Note: the PDK is modified. The flow below ran on ASAP7 with modified .lib files, in which the cells' delays, pin capacitances and power were randomly rescaled. The results are therefore not those of the original ASAP7. The other PDK files (.lef, .gds, wire RC) are unchanged.

<file path="config.mk">
export PLATFORM = asap7
export DESIGN_NAME = fp_div_sequencer_flat
export DESIGN_NICKNAME = d
export VERILOG_FILES = /design/src/rtl/fp_div_sequencer_if.sv /design/src/rtl/fp_div_sequencer.sv /design/src/flat_wrapper.sv
export SDC_FILE = /design/constraint.sdc
export NUM_CORES = 1
export LEC_CHECK = 0
export BC_NLDM_LIB_FILES = /design/modified/asap7sc7p5t_AO_RVT_FF_nldm_211120.lib /design/modified/asap7sc7p5t_INVBUF_RVT_FF_nldm_220122.lib /design/modified/asap7sc7p5t_OA_RVT_FF_nldm_211120.lib /design/modified/asap7sc7p5t_SIMPLE_RVT_FF_nldm_211120.lib /design/modified/asap7sc7p5t_SEQ_RVT_FF_nldm_220123.lib
export BUFFER_PORTS_ARGS = -buffer_cell BUFx4_ASAP7_75t_R
export CAP_MARGIN = 20
export CORE_MARGIN = 2.5
export CORE_UTILIZATION = 55
export CORNER = BC
export CTS_CLUSTER_DIAMETER = 20
export DETAILED_ROUTE_END_ITERATION = 12
export PLACE_DENSITY = 0.95
export SLEW_MARGIN = 20
export SYNTH_ARGS = -nofsm -noshare
export SYNTH_HDL_FRONTEND = slang
export SYNTH_SLANG_ARGS = --single-unit
</file>
<file path="constraint.sdc">
# times in ps, capacitances in fF
create_clock -name clock -period 285 [get_ports clock]
set_input_delay 42.75 -clock clock [delete_from_list [all_inputs] [get_ports clock]]
set_output_delay 42.75 -clock clock [all_outputs]
set_load 2 [all_outputs]
</file>
<file path="src/rtl/fp_div_sequencer_if.sv">
// fp_div_sequencer_if
//   Operand and result handshake bundle for fp_div_sequencer.
//   Operand side:
//     in_valid, in_a, in_b   producer -> sequencer
//     in_ready               sequencer -> producer
//   Result side:
//     out_valid, out_result  sequencer -> consumer
//     out_ready              consumer -> sequencer
//   Modports:
//     master  the producer/consumer side
//     slave   the sequencer side
interface fp_div_sequencer_if;
   logic        in_valid;
   logic        in_ready;
   logic [31:0] in_a;
   logic [31:0] in_b;
   logic        out_valid;
   logic        out_ready;
   logic [31:0] out_result;

   modport master (output in_valid, in_a, in_b, out_ready,
                   input  in_ready, out_valid, out_result);
   modport slave  (input  in_valid, in_a, in_b, out_ready,
                   output in_ready, out_valid, out_result);
endinterface

</file>
<file path="src/rtl/fp_div_sequencer.sv">
// fp_div_sequencer
//   Control and packing stage around the iterative floating-point divider.
//   The stage takes a packed single-precision operand pair. It splits each
//   operand into exponent and fraction, pulses div_init, and waits
//   DIV_CYCLES cycles for the divider iterations. It then packs
//   {sign, div_expAns, div_FAns} into out_result. The divider has no
//   handshake and no reset, so this block sequences it completely.
//   Ports:
//     clock, reset_n           clock (rising edge), async active-low reset
//     bus (slave)              in_valid/in_ready/in_a/in_b operand handshake,
//                              out_valid/out_ready/out_result result handshake
//     div_expA/B, div_F1/F2    operand fields to the divider
//     div_init                 one-cycle divider load pulse
//     div_expAns, div_FAns     divider result fields
//   Build option:
//     FP_DIV_SPECIAL_BYPASS_EN  When defined, the stage decodes special
//                               operands (NaN/Inf/zero) at accept. Those
//                               operands skip the divider and go to DONE on
//                               the next edge with a fixed result.
module fp_div_sequencer #(
   parameter int EXP_W      = 8,
   parameter int FRAC_W     = 23,
   parameter int DIV_CYCLES = 24
) (
   input  logic              clock,
   input  logic              reset_n,
   fp_div_sequencer_if.slave bus,
   output logic [EXP_W-1:0]  div_expA,
   output logic [EXP_W-1:0]  div_expB,
   output logic [FRAC_W-1:0] div_F1,
   output logic [FRAC_W-1:0] div_F2,
   output logic              div_init,
   input  logic [EXP_W-1:0]  div_expAns,
   input  logic [FRAC_W-1:0] div_FAns
);
   localparam int CNT_W = $clog2(DIV_CYCLES + 1);
   localparam int SGN_B = EXP_W + FRAC_W;

   typedef enum logic [2:0] {IDLE, ISSUE, WAIT, CAPT, DONE, BYP} state_t;

   state_t             state, state_nxt;
   logic [CNT_W-1:0]   cnt;
   logic               sign;
   logic               accept;

   assign accept = bus.in_valid && (state == IDLE);

`ifdef FP_DIV_SPECIAL_BYPASS_EN
   logic        a_max, b_max, a_zero, b_zero, special, sgn_in;
   logic [31:0] byp_res, byp_res_q;

   assign a_max   = &bus.in_a[FRAC_W +: EXP_W];
   assign b_max   = &bus.in_b[FRAC_W +: EXP_W];
   assign a_zero  = ~|bus.in_a[SGN_B-1:0];
   assign b_zero  = ~|bus.in_b[SGN_B-1:0];
   assign special = a_max | b_max | a_zero | b_zero;
   assign sgn_in  = bus.in_a[SGN_B] ^ bus.in_b[SGN_B];

   // NaN wins over divide-by-zero, which wins over a zero dividend.
   always_comb begin
      byp_res = {sgn_in, 31'h0};
      if (a_max || b_max || (a_zero && b_zero))
         byp_res = 32'h7FC0_0000;
      else if (b_zero)
         byp_res = {sgn_in, {EXP_W{1'b1}}, {FRAC_W{1'b0}}};
   end
`endif

   // State register
   always_ff @(posedge clock or negedge reset_n) begin
      if (!reset_n) state <= IDLE;
      else          state <= state_nxt;
   end

   // Next state and decoded outputs
   always_comb begin
      state_nxt    = state;
      div_init     = 1'b0;
      bus.in_ready = 1'b0;
      case (state)
         IDLE: begin
            bus.in_ready = 1'b1;
            if (bus.in_valid) state_nxt = ISSUE;
`ifdef FP_DIV_SPECIAL_BYPASS_EN
            if (bus.in_valid && special) state_nxt = BYP;
`endif
         end
         ISSUE: begin
            div_init  = 1'b1;
            state_nxt = WAIT;
         end
         WAIT:    if (cnt == CNT_W'(DIV_CYCLES - 1)) state_nxt = CAPT;
         CAPT:    state_nxt = DONE;
         BYP:     state_nxt = DONE;
         DONE:    if (bus.out_ready) state_nxt = IDLE;
         default: state_nxt = IDLE;
      endcase
   end

   // Datapath: operand split, iteration counter, result packing
   always_ff @(posedge clock or negedge reset_n) begin
      if (!reset_n) begin
         cnt            <= '0;
         sign           <= 1'b0;
         div_expA       <= '0;
         div_expB       <= '0;
         div_F1         <= '0;
         div_F2         <= '0;
         bus.out_valid  <= 1'b0;
         bus.out_result <= '0;
`ifdef FP_DIV_SPECIAL_BYPASS_EN
         byp_res_q      <= '0;
`endif
      end else begin
         // Operand fields stay put until the next accept, so the divider
         // sees stable inputs for its whole iteration.
         if (accept) begin
            div_expA <= bus.in_a[FRAC_W +: EXP_W];
            div_F1   <= bus.in_a[FRAC_W-1:0];
            div_expB <= bus.in_b[FRAC_W +: EXP_W];
            div_F2   <= bus.in_b[FRAC_W-1:0];
            sign     <= bus.in_a[SGN_B] ^ bus.in_b[SGN_B];
`ifdef FP_DIV_SPECIAL_BYPASS_EN
            byp_res_q <= byp_res;
`endif
         end
         if (state == ISSUE)     cnt <= '0;
         else if (state == WAIT) cnt <= cnt + CNT_W'(1);
         if (state == CAPT) begin
            bus.out_result <= {sign, div_expAns, div_FAns};
            bus.out_valid  <= 1'b1;
         end
`ifdef FP_DIV_SPECIAL_BYPASS_EN
         if (state == BYP) begin
            bus.out_result <= byp_res_q;
            bus.out_valid  <= 1'b1;
         end
`endif
         if (state == DONE && bus.out_ready) bus.out_valid <= 1'b0;
      end
   end
endmodule

</file>
<file path="src/flat_wrapper.sv">
// flat-port wrapper written by rule: the top's interface ports become plain ports
module fp_div_sequencer_flat 
#(
   parameter int EXP_W      = 8,
   parameter int FRAC_W     = 23,
   parameter int DIV_CYCLES = 24
)
  (clock, reset_n, div_expA, div_expB, div_F1, div_F2, div_init, div_expAns, div_FAns, bus_in_valid, bus_in_a, bus_in_b, bus_out_ready, bus_in_ready, bus_out_valid, bus_out_result);
  fp_div_sequencer_if bus_i ();
  input  logic clock;
  input  logic reset_n;
  output logic [EXP_W-1:0] div_expA;
  output logic [EXP_W-1:0] div_expB;
  output logic [FRAC_W-1:0] div_F1;
  output logic [FRAC_W-1:0] div_F2;
  output logic div_init;
  input  logic [EXP_W-1:0] div_expAns;
  input  logic [FRAC_W-1:0] div_FAns;
  input wire logic [$bits(bus_i.in_valid)-1:0] bus_in_valid;
  input wire logic [$bits(bus_i.in_a)-1:0] bus_in_a;
  input wire logic [$bits(bus_i.in_b)-1:0] bus_in_b;
  input wire logic [$bits(bus_i.out_ready)-1:0] bus_out_ready;
  output wire logic [$bits(bus_i.in_ready)-1:0] bus_in_ready;
  output wire logic [$bits(bus_i.out_valid)-1:0] bus_out_valid;
  output wire logic [$bits(bus_i.out_result)-1:0] bus_out_result;
  assign bus_i.in_valid = bus_in_valid;
  assign bus_i.in_a = bus_in_a;
  assign bus_i.in_b = bus_in_b;
  assign bus_i.out_ready = bus_out_ready;
  assign bus_in_ready = bus_i.in_ready;
  assign bus_out_valid = bus_i.out_valid;
  assign bus_out_result = bus_i.out_result;
  fp_div_sequencer #(.EXP_W(EXP_W), .FRAC_W(FRAC_W), .DIV_CYCLES(DIV_CYCLES)) u_core (.clock(clock), .reset_n(reset_n), .bus(bus_i), .div_expA(div_expA), .div_expB(div_expB), .div_F1(div_F1), .div_F2(div_F2), .div_init(div_init), .div_expAns(div_expAns), .div_FAns(div_FAns));
endmodule
</file>
<file path="asap7_excerpts/config.mk">
# From asap7/config.mk (excerpt)
# The design's config.mk overrides what is set with ?=.
export DONT_USE_CELLS          = *x1p*_ASAP7* *xp*_ASAP7*
export DONT_USE_CELLS          += SDF* ICG*
export PLACE_DENSITY ?= 0.60
export MIN_ROUTING_LAYER       ?= M2
export MIN_CLK_ROUTING_LAYER   ?= M4
export MAX_ROUTING_LAYER       ?= M7
</file>
<file path="asap7_excerpts/tech.lef">
# From asap7/lef/asap7_tech_1x_201209.lef (excerpt)
LAYER M1
  TYPE ROUTING ;
  DIRECTION VERTICAL ;
  PITCH 0.036 ;
  WIDTH 0.018 ;
END M1
LAYER M2
  TYPE ROUTING ;
  DIRECTION HORIZONTAL ;
  WIDTH 0.018 ;
  PITCH 0.045 0.036 ;
END M2
LAYER M3
  TYPE ROUTING ;
  DIRECTION VERTICAL ;
  PITCH 0.036 ;
  WIDTH 0.018 ;
END M3
LAYER M4
  TYPE ROUTING ;
  DIRECTION HORIZONTAL ;
  PITCH 0.048 ;
  WIDTH 0.024 ;
END M4
LAYER M5
  TYPE ROUTING ;
  DIRECTION VERTICAL ;
  PITCH 0.048 ;
  WIDTH 0.024 ;
END M5
LAYER M6
  TYPE ROUTING ;
  DIRECTION HORIZONTAL ;
  PITCH 0.064 ;
  WIDTH 0.032 ;
END M6
LAYER M7
  TYPE ROUTING ;
  DIRECTION VERTICAL ;
  PITCH 0.064 ;
  WIDTH 0.032 ;
  TYPE ROUTING ;
  DIRECTION VERTICAL ;
END M7
# From asap7/lef/asap7sc7p5t_28_R_1x_220121a.lef (excerpt)
SITE asap7sc7p5t
  CLASS CORE ;
  SIZE 0.054 BY 0.270 ;
END asap7sc7p5t
</file>
<file path="asap7_excerpts/setRC.tcl">
# From asap7/setRC.tcl (excerpt)
# Resistance in kohm and capacitance in fF, per um of wire. Final timing uses extracted values instead.
set_layer_rc -layer M2 -resistance 4.62311E-02 -capacitance 1.84542E-01
set_layer_rc -layer M3 -resistance 3.63251E-02 -capacitance 1.53955E-01
set_layer_rc -layer M4 -resistance 2.03083E-02 -capacitance 1.89434E-01
set_layer_rc -layer M5 -resistance 1.93005E-02 -capacitance 1.71593E-01
set_layer_rc -layer M6 -resistance 1.18619E-02 -capacitance 1.76146E-01
set_layer_rc -layer M7 -resistance 1.25311E-02 -capacitance 1.47030E-01
set_wire_rc -signal -resistance 3.23151E-02 -capacitance 1.73323E-01
set_wire_rc -clock -resistance 5.13971E-02 -capacitance 1.44549E-01
</file>
<file path="asap7_excerpts/modified/cells.lib">
/* modified .lib (not the original values) */
/* An excerpt, not the whole library; the values are the modified ones that the flow read. Cells:
   for some kinds of gate, the type with the most instances after synthesis (run 1). It also covers
   part of the worst setup path after synthesis (run 1). Some of that path's arcs have their delay
   table, with only the index points near the path's slews and loads. The other tables are samples,
   cut to their first index points. Units and nominal conditions, the same in each file, are given
   once. Everything else is left out. */
/* /design/modified/asap7sc7p5t_AO_RVT_FF_nldm_211120.lib (modified) */
library (asap7sc7p5t_AO_RVT_FF_nldm_211120) {
  delay_model : table_lookup;
  capacitive_load_unit (1,ff);
  leakage_power_unit : "1pW";
  time_unit : "1ps";
  voltage_unit : "1V";
  input_threshold_pct_fall : 50;
  input_threshold_pct_rise : 50;
  nom_voltage : 0.77;
  output_threshold_pct_fall : 50;
  output_threshold_pct_rise : 50;
  slew_lower_threshold_pct_fall : 10;
  slew_lower_threshold_pct_rise : 10;
  slew_upper_threshold_pct_fall : 90;
  slew_upper_threshold_pct_rise : 90;
  lu_table_template (delay_template_7x7_x1) {
    variable_1 : input_net_transition;
    variable_2 : total_output_net_capacitance;
  }
  power_lut_template (power_template_7x7_x1) {
    variable_1 : input_transition_time;
    variable_2 : total_output_net_capacitance;
  }
  cell (AO21x1_ASAP7_75t_R) {
    area : 0.08748;
    leakage_power () {
      value : 150.908;
    }
    pin (Y) {
      direction : output;
      function : "(A1 * A2) + (B)";
      max_capacitance : 46.08;
      timing () {
        related_pin : "A1";
        timing_sense : positive_unate;
        timing_type : combinational;
        cell_rise (delay_template_7x7_x1) {
          index_1 ("5, 10");
          index_2 ("0.72, 1.44");
          values ( \
            "11.5672, 13.7011", \
            "12.3908, 14.5282" \
          );
        }
      }
      internal_power () {
        related_pin : "B";
        when : "(!A1 * !A2)";
        rise_power (power_template_7x7_x1) {
          index_1 ("5, 10, 20");
          index_2 ("0.72, 1.44");
          values ( \
            "0.134528, 0.140857", \
            "0.128069, 0.133276", \
            "0.124286, 0.129007" \
          );
        }
      }
    }
    pin (A1) {
      direction : input;
      capacitance : 0.731609;
    }
    pin (A2) {
      direction : input;
      capacitance : 0.748324;
    }
    pin (B) {
      direction : input;
      capacitance : 0.748666;
    }
  }
}
/* /design/modified/asap7sc7p5t_INVBUF_RVT_FF_nldm_220122.lib (modified) */
library (asap7sc7p5t_INVBUF_RVT_FF_nldm_211120) {
  lu_table_template (delay_template_7x7_x1) {
    variable_1 : input_net_transition;
    variable_2 : total_output_net_capacitance;
  }
  cell (BUFx2_ASAP7_75t_R) {
    area : 0.0729;
    leakage_power () {
      value : 146.994;
    }
    pin (Y) {
      direction : output;
      function : "A";
      max_capacitance : 92.16;
      timing () {
        related_pin : "A";
        timing_sense : positive_unate;
        timing_type : combinational;
        cell_rise (delay_template_7x7_x1) {
          index_1 ("5, 10, 20, 40");
          index_2 ("5.76, 11.52, 23.04");
          values ( \
            "19.2469, 27.0069, 42.2618", \
            "20.7855, 28.5441, 43.7948", \
            "23.4934, 31.2509, 46.5124", \
            "27.2907, 35.1222, 50.3904" \
          );
        }
      }
    }
    pin (A) {
      direction : input;
      capacitance : 0.761695;
    }
  }
  cell (INVx1_ASAP7_75t_R) {
    area : 0.04374;
    leakage_power () {
      value : 51.2074;
    }
    pin (Y) {
      direction : output;
      function : "!A";
      max_capacitance : 46.08;
      timing () {
        related_pin : "A";
        timing_sense : negative_unate;
        timing_type : combinational;
        cell_rise (delay_template_7x7_x1) {
          index_1 ("5, 10");
          index_2 ("0.72, 1.44");
          values ( \
            "4.01549, 5.54232", \
            "5.15819, 6.84248" \
          );
        }
      }
    }
    pin (A) {
      direction : input;
      capacitance : 0.752088;
    }
  }
}
/* /design/modified/asap7sc7p5t_OA_RVT_FF_nldm_211120.lib (modified) */
library (asap7sc7p5t_OA_RVT_FF_nldm_211120) {
  lu_table_template (delay_template_7x7_x1) {
    variable_1 : input_net_transition;
    variable_2 : total_output_net_capacitance;
  }
  cell (OA21x2_ASAP7_75t_R) {
    area : 0.10206;
    leakage_power () {
      value : 228.498;
    }
    pin (Y) {
      direction : output;
      function : "(A1 * B) + (A2 * B)";
      max_capacitance : 92.16;
      timing () {
        related_pin : "A1";
        timing_sense : positive_unate;
        timing_type : combinational;
        cell_rise (delay_template_7x7_x1) {
          index_1 ("5, 10");
          index_2 ("1.44, 2.88, 5.76");
          values ( \
            "9.78366, 11.3666, 14.0782", \
            "10.6979, 12.2812, 14.9906" \
          );
        }
      }
    }
    pin (A1) {
      direction : input;
      capacitance : 0.723478;
    }
    pin (A2) {
      direction : input;
      capacitance : 0.758733;
    }
    pin (B) {
      direction : input;
      capacitance : 0.744496;
    }
  }
}
/* /design/modified/asap7sc7p5t_SIMPLE_RVT_FF_nldm_211120.lib (modified) */
library (asap7sc7p5t_SIMPLE_RVT_FF_nldm_250407) {
  lu_table_template (delay_template_7x7) {
    variable_1 : input_net_transition;
    variable_2 : total_output_net_capacitance;
  }
  power_lut_template (power_template_7x7) {
    variable_1 : input_transition_time;
    variable_2 : total_output_net_capacitance;
  }
  cell (AND3x1_ASAP7_75t_R) {
    area : 0.08748;
    cell_leakage_power : 90.2752;
    leakage_power () {
      value : 90.2752;
    }
    pin (Y) {
      direction : output;
      function : "(A * B * C)";
      max_capacitance : 46.08;
      timing () {
        related_pin : "A";
        timing_sense : positive_unate;
        timing_type : combinational;
        cell_rise (delay_template_7x7) {
          index_1 ("20, 40, 80");
          index_2 ("0.72, 1.44, 2.88");
          values ( \
            "19.2512, 21.7781, 26.1014", \
            "22.562, 25.1143, 29.549", \
            "27.2515, 29.83, 34.218" \
          );
        }
      }
    }
    pin (A) {
      direction : input;
      capacitance : 0.816653;
    }
    pin (B) {
      direction : input;
      capacitance : 0.765559;
    }
    pin (C) {
      direction : input;
      capacitance : 0.806771;
    }
  }
  cell (NAND2x1_ASAP7_75t_R) {
    area : 0.08748;
    cell_leakage_power : 129.25;
    leakage_power () {
      value : 129.25;
    }
    pin (Y) {
      direction : output;
      function : "(!A) + (!B)";
      max_capacitance : 46.08;
      timing () {
        related_pin : "A";
        timing_sense : negative_unate;
        timing_type : combinational;
        cell_rise (delay_template_7x7) {
          index_1 ("5, 10, 20");
          index_2 ("0.72, 1.44");
          values ( \
            "7.057, 8.87905", \
            "8.54852, 10.3815", \
            "11.1878, 13.3687" \
          );
        }
      }
    }
    pin (A) {
      direction : input;
      capacitance : 1.12214;
    }
    pin (B) {
      direction : input;
      capacitance : 1.12377;
    }
  }
  cell (NOR2x1_ASAP7_75t_R) {
    area : 0.08748;
    cell_leakage_power : 83.4887;
    leakage_power () {
      value : 83.4887;
    }
    pin (Y) {
      direction : output;
      function : "(!A * !B)";
      max_capacitance : 46.08;
      timing () {
        related_pin : "A";
        timing_sense : negative_unate;
        timing_type : combinational;
        cell_rise (delay_template_7x7) {
          index_1 ("5, 10");
          index_2 ("0.72, 1.44");
          values ( \
            "4.46188, 5.70414", \
            "5.26333, 6.54524" \
          );
        }
      }
      internal_power () {
        related_pin : "B";
        rise_power (power_template_7x7) {
          index_1 ("5, 10");
          index_2 ("0.72, 1.44, 2.88");
          values ( \
            "0.670194, 0.685682, 0.698139", \
            "0.652973, 0.665818, 0.682745" \
          );
        }
      }
    }
    pin (A) {
      direction : input;
      capacitance : 1.04586;
    }
    pin (B) {
      direction : input;
      capacitance : 1.06002;
    }
  }
  cell (OR3x1_ASAP7_75t_R) {
    area : 0.08748;
    cell_leakage_power : 114.307;
    leakage_power () {
      value : 114.307;
    }
    pin (Y) {
      direction : output;
      function : "(A) + (B) + (C)";
      max_capacitance : 46.08;
      timing () {
        related_pin : "A";
        timing_sense : positive_unate;
        timing_type : combinational;
        cell_rise (delay_template_7x7) {
          index_1 ("5, 10");
          index_2 ("0.72, 1.44");
          values ( \
            "6.49059, 7.84297", \
            "7.40493, 8.75901" \
          );
        }
      }
    }
    pin (A) {
      direction : input;
      capacitance : 0.640621;
    }
    pin (B) {
      direction : input;
      capacitance : 0.600923;
    }
    pin (C) {
      direction : input;
      capacitance : 0.633343;
    }
  }
  cell (TIEHIx1_ASAP7_75t_R) {
    area : 0.04374;
    cell_leakage_power : 0.838901;
    leakage_power () {
      value : 0.838901;
    }
    pin (H) {
      direction : output;
      function : "1";
    }
  }
  cell (XNOR2x2_ASAP7_75t_R) {
    area : 0.16038;
    cell_leakage_power : 191.413;
    leakage_power () {
      value : 191.413;
    }
    pin (Y) {
      direction : output;
      function : "(A * B) + (!A * !B)";
      max_capacitance : 92.16;
      timing () {
        related_pin : "A";
        timing_sense : non_unate;
        timing_type : combinational;
        cell_rise (delay_template_7x7) {
          index_1 ("5, 10");
          index_2 ("1.44, 2.88, 5.76");
          values ( \
            "16.3809, 18.1721, 21.3881", \
            "17.2937, 19.0892, 22.3019" \
          );
        }
      }
    }
    pin (A) {
      direction : input;
      capacitance : 1.37444;
    }
    pin (B) {
      direction : input;
      capacitance : 1.28821;
    }
  }
}
/* /design/modified/asap7sc7p5t_SEQ_RVT_FF_nldm_220123.lib (modified) */
library (asap7sc7p5t_SEQ_RVT_FF_nldm_220123) {
  lu_table_template (delay_template_7x7) {
    variable_1 : input_net_transition;
    variable_2 : total_output_net_capacitance;
  }
  power_lut_template (passive_power_template_7x1) {
    variable_1 : input_transition_time;
  }
  cell (DFFASRHQNx1_ASAP7_75t_R) {
    area : 0.37908;
    leakage_power () {
      value : 324.141;
    }
    pin (QN) {
      direction : output;
      function : "IQN";
      max_capacitance : 46.08;
      timing () {
        related_pin : "CLK";
        timing_sense : non_unate;
        timing_type : rising_edge;
        cell_rise (delay_template_7x7) {
          index_1 ("5, 10");
          index_2 ("1.44, 2.88, 5.76");
          values ( \
            "36.4282, 41.6749, 50.3851", \
            "37.8009, 43.0501, 51.7585" \
          );
        }
      }
    }
    pin (CLK) {
      direction : input;
      capacitance : 0.523278;
      internal_power () {
        when : "(!D * !RESETN * !SETN * !QN)";
        rise_power (passive_power_template_7x1) {
          index_1 ("5, 10, 20");
          values ( \
            "0.317775, 0.313177, 0.308723" \
          );
        }
      }
    }
    pin (D) {
      direction : input;
      capacitance : 0.648366;
    }
    pin (RESETN) {
      direction : input;
      capacitance : 0.835025;
    }
    pin (SETN) {
      direction : input;
      capacitance : 1.21104;
    }
    ff (IQN,IQNN) {
      clear : "!SETN";
      clocked_on : "CLK";
      next_state : "!D";
      preset : "!RESETN";
    }
  }
}
</file>
# results with the modified .lib
Cells and area after synthesis (run 1), for the excerpt's cell types
instances and area
  cell type         number  area of all instances (um^2)
  INVx1             106     4.636
  DFFASRHQNx1       104     39.424
  NOR2x1            64      5.599
  AO21x1            58      5.074
  AND3x1            35      3.062
  BUFx2             13      0.948
  NAND2x1           4       0.350
  OA21x2            3       0.306
  OR3x1             2       0.175
  XNOR2x2           1       0.160
  TIEHIx1           1       0.044
  other types (19)  72      8.106
  total             463     67.884

Slew, load and delay along the worst setup path after synthesis (run 1)
Ideal clock, no wire load.

start of the path
  path kind = reg-to-output
  launch clock arrival = 0.0 ps

arc by arc
  cell type    arc        edge in and out  input transition (ps)  fanout  load (fF)  cell delay (ps)  arrival at the output (ps)
  DFFASRHQNx1  CLK -> QN  rise -> rise     0.0                    2       1.58       35.6             35.6
  BUFx2        A -> Y     rise -> rise     17.4                   10      8.34       26.3             61.8
  BUFx2        A -> Y     rise -> rise     27.6                   10      9.09       29.4             91.3
  AND3x1       A -> Y     rise -> rise     30.0                   1       2.00       25.2             116.4

end of the path
  arrival time = 116.4 ps
  data required time = 242.2 ps
  slack = 125.8 ps

# results with the modified .lib
==> results.json, run 1 <==
{
  "status": "complete, no violations",
  "finalNonFillerCells": 837,
  "postRouteAntennaNets": 0,
  "place_congestion": 0.544,
  "wire_per_inst_um": 2.19,
  "worst_pin_slew_ps": 239,
  "fp.coreArea_um2": 120,
  "htreeDepth": 3,
  "dp_cells": 821,
  "grt_first_pass_wirelength_um": 2740,
  "ctsResizeCount": 0,
  "path_class": "flop to primary output",
  "crit_fanout": 45,
  "ir_drop_mv": 18.8,
  "ys.flop_type": "DFFASRHQNx1",
  "grt.overflow.total": 0,
  "drc": 0,
  "fin_crit_sh_pct": 86.1,
  "grt.total_usage_pct": 8.28,
  "design_area_um2": 94.2,
  "clkPwrFrac_pct": 9.9,
  "power-per-cell-area_nw_per_um2": 31700,
  "pwr-share-comb_pct": 54.6,
  "cts_setup_buffers": 0,
  "max_slew_margin_pct": 25.4,
  "tns_ps": 0,
  "ys_ff_latch": 104,
  "fp.dieArea_um2": 260,
  "netlist_instances": 463,
  "dp_hpwl_um": 1500,
  "max_freq_ghz": 4.08,
  "setup_slack_ps": 39.7,
  "portBuffers": 195,
  "root_buffer": "BUFx4",
  "swShare_pct": 38.9,
  "clkTransAtPathRegs_ps": 23,
  "cp.required_ps": 242,
  "crit_chain": "BUFx3, AND3x1, BUFx4",
  "async_reset_ff_share_pct": 100,
  "syn_to_final_growth_pct": 38.7,
  "antenna_cells": 0,
  "avgSynthCellArea_um2": 0.147,
  "drtIter0Drc": 186,
  "period_needed_ps": 245,
  "cts_tree": "built",
  "finClkSkew_ps": 4.16,
  "drv_slew": 0,
  "grt_pass1_vias": 4879,
  "initial_core_util_pct": 56.8,
  "cpPeakStageDelay_ps": 52,
  "ys_seq_area_share_pct": 58.1,
  "rsz0062_at_grt": "no",
  "cts_hold_buf": 0,
  "end_kind": "primary output",
  "finalWirelength_um": 1830,
  "critPathArrivalTime_ps": 203,
  "die_y_um": 16.1,
  "netlist_area_um2": 67.9,
  "clk_latency_ps": 52,
  "fillers": 542,
  "synth-warning-count": 1,
  "placed_cell_area_um2": 92.6,
  "pwr-share-seq_pct": 35.5,
  "max_cap_violations": 0,
  "slowest_stage": "BUFx3",
  "cts_made_buffers": 9,
  "grt_max_degree": 105,
  "clockBufferDepth": 2,
  "post-place-ws_ps": 75.8,
  "die_x_um": 16.1,
  "io_pins": 196,
  "path_delay_family": "buffers and inverters",
  "drtPass1Iterations": 4,
  "fin_nets": 851,
  "clock_sinks": 104,
  "setup_viol": 0,
  "holdWs_ps": 7.38,
  "p_sw_w": 0.00116,
  "hold_path.class": "input pin to flop",
  "synth.distinct_cells": 30,
  "avgViaCountPerCell": 6.04,
  "vias": 5056,
  "total_leakage_power_nw": 73.2,
  "crit_buf_inv": 2,
  "p_int_w": 0.00183,
  "finalHoldViolCount": 0,
  "critPathLaunchType": "flop",
  "rows": 40,
  "drive_above_1_share_pct": 35.1
}
## registers in the layout, indices dropped and copies added (netlist names)
| name | cells |
|---|---|
| u_core.bus.out_result | 32 |
| u_core.bus.out_valid | 1 |
| u_core.cnt | 5 |
| u_core.div_F1 | 23 |
| u_core.div_F2 | 23 |
| u_core.div_expA | 8 |
| u_core.div_expB | 8 |
| u_core.sign | 1 |
| u_core.state | 3 |
## placed cells by master, fill, tap and decap left out, types with 4 or more instances in the layout
| master | netlist | layout |
|---|---|---|
| BUFx4 | 0 | 204 |
| INVx1 | 106 | 107 |
| AO21x2 | 40 | 40 |
| BUFx3 | 5 | 5 |
| NAND2x1 | 4 | 4 |
| TIEHIx1 | 1 | 104 |
| NOR2x1 | 64 | 64 |
| AND3x1 | 35 | 35 |
| AO21x1 | 58 | 58 |
| DFFASRHQNx1 | 104 | 104 |
## layer usage
metal / wire length [um] / GRT usage (%) / part of all wire [%]
M7: 0 / 0 / 0
M6: 0 / 0 / 0
M5: 130 / 3.59 / 7.1
M4: 365 / 7.36 / 20
M3: 780 / 14.8 / 43
M2: 557 / 15.6 / 30
## synthesized netlist by cell type (2+ instances only)
master       count  share of area [%]
BUFx2           13                1.4
OR3x1            2               0.26
INVx1          106                6.8
AND3x1          35                4.5
BUFx4f           2               0.34
AO32x1           2               0.34
AO21x2          40                6.0
NOR2x1          64                8.2
BUFx3            5               0.64
NAND2x1          4               0.52
DFFASRHQNx1    104                 58
OA21x2           3               0.45
AND5x1           2               0.34
BUFx6f           6                1.3
AND4x1           2               0.30
AO21x1          58                7.5
OAI21x1          2               0.34
## worst paths after layout
kind                            slack [ps]           endpoint  cells after the start            start
min in group asynchronous               14   u_core.div_F1[1]                      1          reset_n
max in group asynchronous              202  u_core.div_F1[14]                      1          reset_n
worst min register to register          41        u_core.sign                      2      u_core.sign
worst min-delay path                     7   u_core.div_F2[4]                      2      bus_in_b[4]
worst max-delay path                    40       bus_in_ready                      3  u_core.state[2]
worst max register to register          66  u_core.div_F2[13]                      3  u_core.state[0]
## worst register-to-register path: cells and delay by family (launching register included)
family          cells  stage delay [ps]
flops               1               69
simple gates        1               55
compound gates      1               30
buf+inv             1               53
## stage by stage
stage / util (%) / power, W
2_1_floorplan: - / 0.00213
3_3_place_gp: 77.5 / 0.00268
3_5_place_dp: 77.5 / 0.00272
4_1_cts: 78.8 / 0.00301
5_1_grt: 78.8 / 0.00309
6_report: 78.8 / 0.00299
## final cells by class
| cell class | instances | area (um2) | share of cell area (%) |
|---|---|---|---|
| clock inverter | 6 | 0.510 | 0.542 |
| sequential | 104 | 39.4 | 41.9 |
| tie | 104 | 4.55 | 4.83 |
| tap | 80 | 2.33 | 2.48 |
| timing repair buffer | 202 | 20.6 | 21.9 |
| clock buffer | 10 | 1.04 | 1.10 |
| inverter | 106 | 4.64 | 4.92 |
| multi-input combinational | 225 | 21.0 | 22.3 |
## power by group through the flow
stage / Combinational [W] / Clock (W) / Sequential, W
3_3_place_gp: 0.00161 / 0 / 0.00107
5_1_grt: 0.00170 / 0.000314 / 0.00108
2_1_floorplan: 0.00109 / 0 / 0.00103
3_5_place_dp: 0.00164 / 0 / 0.00108
4_1_cts: 0.00165 / 0.000299 / 0.00106
6_report: 0.00163 / 0.000296 / 0.00106
## cell families after synthesis
kind of cell           share of synthesized area (%)
XOR/XNOR                                       0.473
other                                         0.0644
AO/OA/AOI/OAI                                   15.4
buffers and inverters                           10.9
AND/OR/NAND/NOR                                 15.1
flip-flops                                      58.1
No activity file was read; power rests on OpenSTA's default activity.
==> run 2, diff against run 1 <==
--- a/config.mk
+++ b/config.mk
@@ -8,12 +8,13 @@
 export BC_NLDM_LIB_FILES = /design/modified/asap7sc7p5t_AO_RVT_FF_nldm_211120.lib /design/modified/asap7sc7p5t_INVBUF_RVT_FF_nldm_220122.lib /design/modified/asap7sc7p5t_OA_RVT_FF_nldm_211120.lib /design/modified/asap7sc7p5t_SIMPLE_RVT_FF_nldm_211120.lib /design/modified/asap7sc7p5t_SEQ_RVT_FF_nldm_220123.lib
 export BUFFER_PORTS_ARGS = -buffer_cell BUFx4_ASAP7_75t_R
 export CAP_MARGIN = 20
+export CORE_ASPECT_RATIO = 1.1
 export CORE_MARGIN = 2.5
-export CORE_UTILIZATION = 55
+export CORE_UTILIZATION = 51
 export CORNER = BC
 export CTS_CLUSTER_DIAMETER = 20
 export DETAILED_ROUTE_END_ITERATION = 12
-export PLACE_DENSITY = 0.95
+export PLACE_DENSITY = 0.9
 export SLEW_MARGIN = 20
 export SYNTH_ARGS = -nofsm -noshare
 export SYNTH_HDL_FRONTEND = slang
==> constraint.sdc (replaced) <==
# times in ps, capacitances in fF
create_clock -name clock -period 260 [get_ports clock]
set_input_delay 39 -clock clock [delete_from_list [all_inputs] [get_ports clock]]
set_output_delay 39 -clock clock [all_outputs]
set_load 2 [all_outputs]
# results with the modified .lib
==> run 2 against run 1 <==
Net effect:
- routed wire length fell by 2.0%
- critical path depth unchanged
- core utilization down 6.4 points
- hold slack lost 2.6 ps
- clock skew is 0.90 ps lower
- clock-buffer cell count rose by 1
- largest cell class unchanged
- largest power group unchanged
==> results.json, run 2 (synthesis results as in run 1) <==
{
  "status": "complete, no violations",
  "total_leakage_power_nw": 73.1,
  "clockBufferDepth": 2,
  "critPathArrivalTime_ps": 183,
  "wl_m3_um": 718,
  "m4WireLength_um": 351,
  "cts_hold_buf": 0,
  "fin_nets": 850,
  "fp.dieArea_um2": 274,
  "io_pins": 196,
  "final_common_cell": "BUFx4",
  "timing.rr.start": "u_core.state[0]",
  "hold_path.class": "input pin to flop",
  "clkTransAtPathRegs_ps": 22,
  "drtIter0Drc": 236,
  "crit_chain": "BUFx3, AND3x1, BUFx4",
  "rows": 44,
  "cts_tree": "built",
  "cts_made_buffers": 9,
  "r2r_slack_ps": 39,
  "ir_drop_mv": 13.8,
  "holdWs_ps": 4.79,
  "drive_above_1_share_pct": 35.0,
  "antenna_cells": 0,
  "critPathLaunchType": "flop",
  "path_class": "flop to primary output",
  "period_needed_ps": 222,
  "setup_viol": 0,
  "largest_reg_flops": 32,
  "die_y_um": 17.1,
  "clock_sinks": 104,
  "grt_first_pass_wirelength_um": 2700,
  "portBuffers": 195,
  "tns_ps": 0,
  "max_slew_margin_pct": 7.28,
  "cts_setup_buffers": 0,
  "crit_fanout": 20,
  "max_freq_ghz": 4.50,
  "htreeDepth": 3,
  "clk_latency_ps": 50,
  "fin_crit_sh_pct": 85.4,
  "finalHoldViolCount": 0,
  "power-per-cell-area_nw_per_um2": 34700,
  "grt.total_usage_pct": 7.74,
  "place_congestion": 0.538,
  "vias": 5123,
  "dp_hpwl_um": 1470,
  "grt.overflow.total": 0,
  "syn_to_final_growth_pct": 38.8,
  "finalWirelength_um": 1800,
  "max_cap_violations": 0,
  "slowest_stage": "DFFASRHQNx1",
  "postRouteAntennaNets": 0,
  "grt_pass1_vias": 4906,
  "drv_slew": 0,
  "drc": 0,
  "crit_start": "u_core.state[2]",
  "grt_max_degree": 105,
  "drtPass1Iterations": 4,
  "biggestRegsByFlops": "u_core.bus.out_result: 32 flops, u_core.div_F1: 23 flops, u_core.div_F2: 23 flops",
  "end_kind": "primary output",
  "wire_per_inst_um": 2.13,
  "drt-m2-wl_um": 583,
  "top_register": "u_core.bus.out_result",
  "rsz0062_at_grt": "no",
  "ctsResizeCount": 0,
  "cp.required_ps": 221,
  "min_from": "bus_in_a[22]",
  "die_x_um": 16,
  "avgViaCountPerCell": 6.08,
  "root_buffer": "BUFx4",
  "final_cell_mix": "204 x BUFx4, 107 x INVx1, 104 x DFFASRHQNx1, 104 x TIEHIx1, 64 x NOR2x1",
  "worst_pin_slew_ps": 297,
  "fp.coreArea_um2": 130,
  "finClkSkew_ps": 3.26,
  "initial_core_util_pct": 52.1,
  "cpPeakStageDelay_ps": 50
}
-- run 2: changes by cell type in the layout (fill, tap and decap cells not counted) --
cell	previous run	this run
BUFx3	5	3
BUFx5	1	2
BUFx6f	2	3
INVx2	0	2
INVx3	1	0
INVx4	2	1
INVx5	1	0
INVx6	1	0
-- run 2: layout make-up --
class | count | area [um2]
sequential | 104 | 39.4
fill | 609 | 36.0
multi-input combinational | 225 | 21.0
timing repair buffer | 201 | 20.6
inverter | 106 | 4.64
tie | 104 | 4.55
tap | 88 | 2.57
clock buffer | 11 | 1.15
clock inverter | 4 | 0.248
-- run 2: final timing paths --
check                                            endpoint  depth (start not counted)
worst max-delay path                             div_init                          3
worst min-delay path                    u_core.div_F1[22]                          2
worst max register to register          u_core.div_F1[11]                          3
worst min register to register  u_core.bus.out_result[31]                          2
max in group asynchronous               u_core.div_F1[18]                          1
min in group asynchronous                u_core.div_F1[1]                          1
-- run 2: through the flow --
stage	setup slack, ps	util [%]	total power (W)	cells	area [um2]
floorplan	102	-	0.00233	566	72.4
global placement	58.5	71.3	0.00294	828	92.8
detailed placement	54.0	71.3	0.00297	828	92.8
CTS	37.7	72.3	0.00328	843	94.2
global route	30.7	72.3	0.00338	843	94.2
finish	37.9	72.3	0.00327	843	94.2
-- run 2: routing by layer --
| metal | part of all wire [%] | vias up | track usage, % |
|---|---|---|---|
| M6 | 0 | 0 | 0 |
| M5 | 8.0 | 4 | 4.17 |
| M7 | 0 | - | 0 |
| M4 | 20 | 106 | 6.64 |
| M2 | 32 | 2671 | 15.1 |
| M3 | 40 | 442 | 12.8 |
| M1 | - | 1900 | - |
-- run 2: critical path: cells and delay by family (launching register included) --
| family | cells | cell delay [ps] |
|---|---|---|
| simple gates | 1 | 24 |
| buf+inv | 2 | 54 |
| flops | 1 | 50 |
-- run 2: where the power goes --
group | switching (W) | leakage, nW | internal, W
combinational | 0.000843 | 51.3 | 0.000950
sequential | 0.000211 | 20.1 | 0.000951
clock | 0.000198 | 1.72 | 0.000113
==> run 3, diff against run 2 <==
--- a/config.mk
+++ b/config.mk
@@ -14,7 +14,7 @@
 export CORNER = BC
 export CTS_CLUSTER_DIAMETER = 20
 export DETAILED_ROUTE_END_ITERATION = 12
-export PLACE_DENSITY = 0.9
+export PLACE_DENSITY = 0.88
 export SLEW_MARGIN = 20
 export SYNTH_ARGS = -nofsm -noshare
 export SYNTH_HDL_FRONTEND = slang
# results with the modified .lib
==> run 3 against run 2 <==
Net effect:
- combinational power is essentially flat
- setup slack worse by 27 ps
- largest cell class unchanged
- critical endpoint is now bus_in_ready
- via count is 1.9% lower
- first-iteration DRC count fell by 24%
- clock power grew 2%
- global-route usage increased by 0.088 points
- sequential cell count is the same
- die area unchanged
- cell count stayed put
- non-clock buffer count decreased by 1
- routed wire length decreased by 0.11%
- power rose by 0.13%
==> results.json, run 3 (synthesis results as in run 1) <==
{
  "status": "complete, no violations",
  "post-place-ws_ps": 57.5,
  "die_y_um": 17.1,
  "grt_first_pass_wirelength_um": 2720,
  "cpPeakStageDelay_ps": 69,
  "worst_pin_slew_ps": 219,
  "hold_path.class": "input pin to flop",
  "fp.dieArea_um2": 274,
  "critPathLaunchType": "flop",
  "biggestRegsByFlops": "u_core.bus.out_result: 32 flops, u_core.div_F1: 23 flops, u_core.div_F2: 23 flops",
  "grt.total_usage_pct": 7.83,
  "grt_max_degree": 105,
  "rsz0062_at_grt": "no",
  "end_kind": "primary output",
  "path_class": "flop to primary output",
  "fillers": 665,
  "clkTransAtPathRegs_ps": 24,
  "finalHoldViolCount": 0,
  "max_cap_violations": 0,
  "drc": 0,
  "grt_use_m3_pct": 13.2,
  "antenna_cells": 0,
  "io_pins": 196,
  "setup_slack_ps": 10.4,
  "cp.required_ps": 221,
  "drv_slew": 0,
  "grt.overflow.total": 0,
  "gr-usage-m4_pct": 7.13,
  "place_congestion": 0.536,
  "postRouteAntennaNets": 0,
  "die_x_um": 16,
  "top_register": "u_core.bus.out_result",
  "drtIter0Drc": 179,
  "max_slew_margin_pct": 31.6,
  "fin_crit_sh_pct": 96.0,
  "max_freq_ghz": 4.01,
  "ctsResizeCount": 0,
  "total_leakage_power_nw": 73.5,
  "crit_fanout": 37,
  "tns_ps": 0,
  "final_common_cell": "BUFx4",
  "largest_reg_flops": 32,
  "cts_made_buffers": 9,
  "wire_per_inst_um": 2.13,
  "clockBufferDepth": 2,
  "fin_nets": 849,
  "r2r_slack_ps": 50,
  "avgViaCountPerCell": 5.96,
  "fp.coreArea_um2": 130,
  "portBuffers": 195,
  "root_buffer": "BUFx4",
  "crit_chain": "BUFx6f, AND3x1, BUFx4",
  "finalWirelength_um": 1800,
  "use_m2_pct": 14.7,
  "htreeDepth": 3,
  "clock_sinks": 104,
  "cts_tree": "built",
  "finClkSkew_ps": 3.91,
  "ir_drop_mv": 13.6,
  "fin_util_pct": 72.5,
  "rows": 44,
  "grt_pass1_vias": 4850,
  "vias": 5025,
  "cts_hold_buf": 0,
  "cts_setup_buffers": 0,
  "initial_core_util_pct": 52.1,
  "drive_above_1_share_pct": 34.7,
  "gr-max-usage-layer": "M2",
  "syn_to_final_growth_pct": 39.2,
  "critPathArrivalTime_ps": 211,
  "slowest_stage": "DFFASRHQNx1",
  "clk_latency_ps": 52,
  "drtPass1Iterations": 3,
  "period_needed_ps": 250,
  "setup_viol": 0,
  "dp_hpwl_um": 1450,
  "final_cell_mix": "204 x BUFx4, 109 x INVx1, 104 x DFFASRHQNx1, 104 x TIEHIx1, 64 x NOR2x1",
  "power-per-cell-area_nw_per_um2": 34600
}
run 3: cell count changes in the layout (fill, tap and decap cells not counted):
cell | before | now
INVx2 | 2 | 0
BUFx3 | 3 | 2
BUFx24 | 0 | 1
INVx3 | 0 | 1
INVx1 | 107 | 109
BUFx6f | 3 | 2
run 3: through the flow:
step                      area (um2)  total power [W]  instances  hold slack, ps
after detailed placement        93.0          0.00298        827            39.9
after global routing            94.5          0.00339        843           0.524
after CTS                       94.5          0.00329        843            2.42
after global placement          93.0          0.00295        827            39.6
final                           94.5          0.00327        843            4.26
after floorplan                 72.4          0.00233        566            23.8
run 3: layout make-up:
cell class / instances / area [um2] / share of cell area (%)
Sequential cell: 104 / 39.4 / 41.7
Timing Repair Buffer: 200 / 20.8 / 22.0
Clock buffer: 11 / 1.15 / 1.22
Tap cell: 88 / 2.57 / 2.72
Inverter: 106 / 4.64 / 4.91
Multi-Input combinational cell: 225 / 21.0 / 22.3
Clock inverter: 5 / 0.292 / 0.309
Tie cell: 104 / 4.55 / 4.82
run 3: critical path: cells and delay by family, from the launching register on:
kind / cells / cell delay (ps)
buffers and inverters: 2 / 52
DFF: 1 / 69
and+or+nand+nor: 1 / 25
run 3: path summary, 6_finish.rpt:
path                                  from                         to  cells after the start
min reg2reg                    u_core.sign  u_core.bus.out_result[31]                      2
max                        u_core.state[2]               bus_in_ready                      3
max in group asynchronous          reset_n           u_core.div_F2[3]                      1
min in group asynchronous          reset_n         u_core.div_expB[4]                      1
min                           bus_in_a[20]          u_core.div_F1[20]                      2
max reg2reg                u_core.state[2]         u_core.div_expB[5]                      3
run 3: report_power, final:
part	switching, W	total, W	internal (W)
logic	0.000829	0.00179	0.000959
clock network	0.000202	0.000316	0.000113
registers	0.000215	0.00117	0.000950
total	0.00125	0.00327	0.00202
run 3: per-layer routing:
metal	wire length, um	share of wire (%)
M4	351	20
M5	134	7.5
M2	574	32
M6	0	0
M3	735	41
M7	0	0
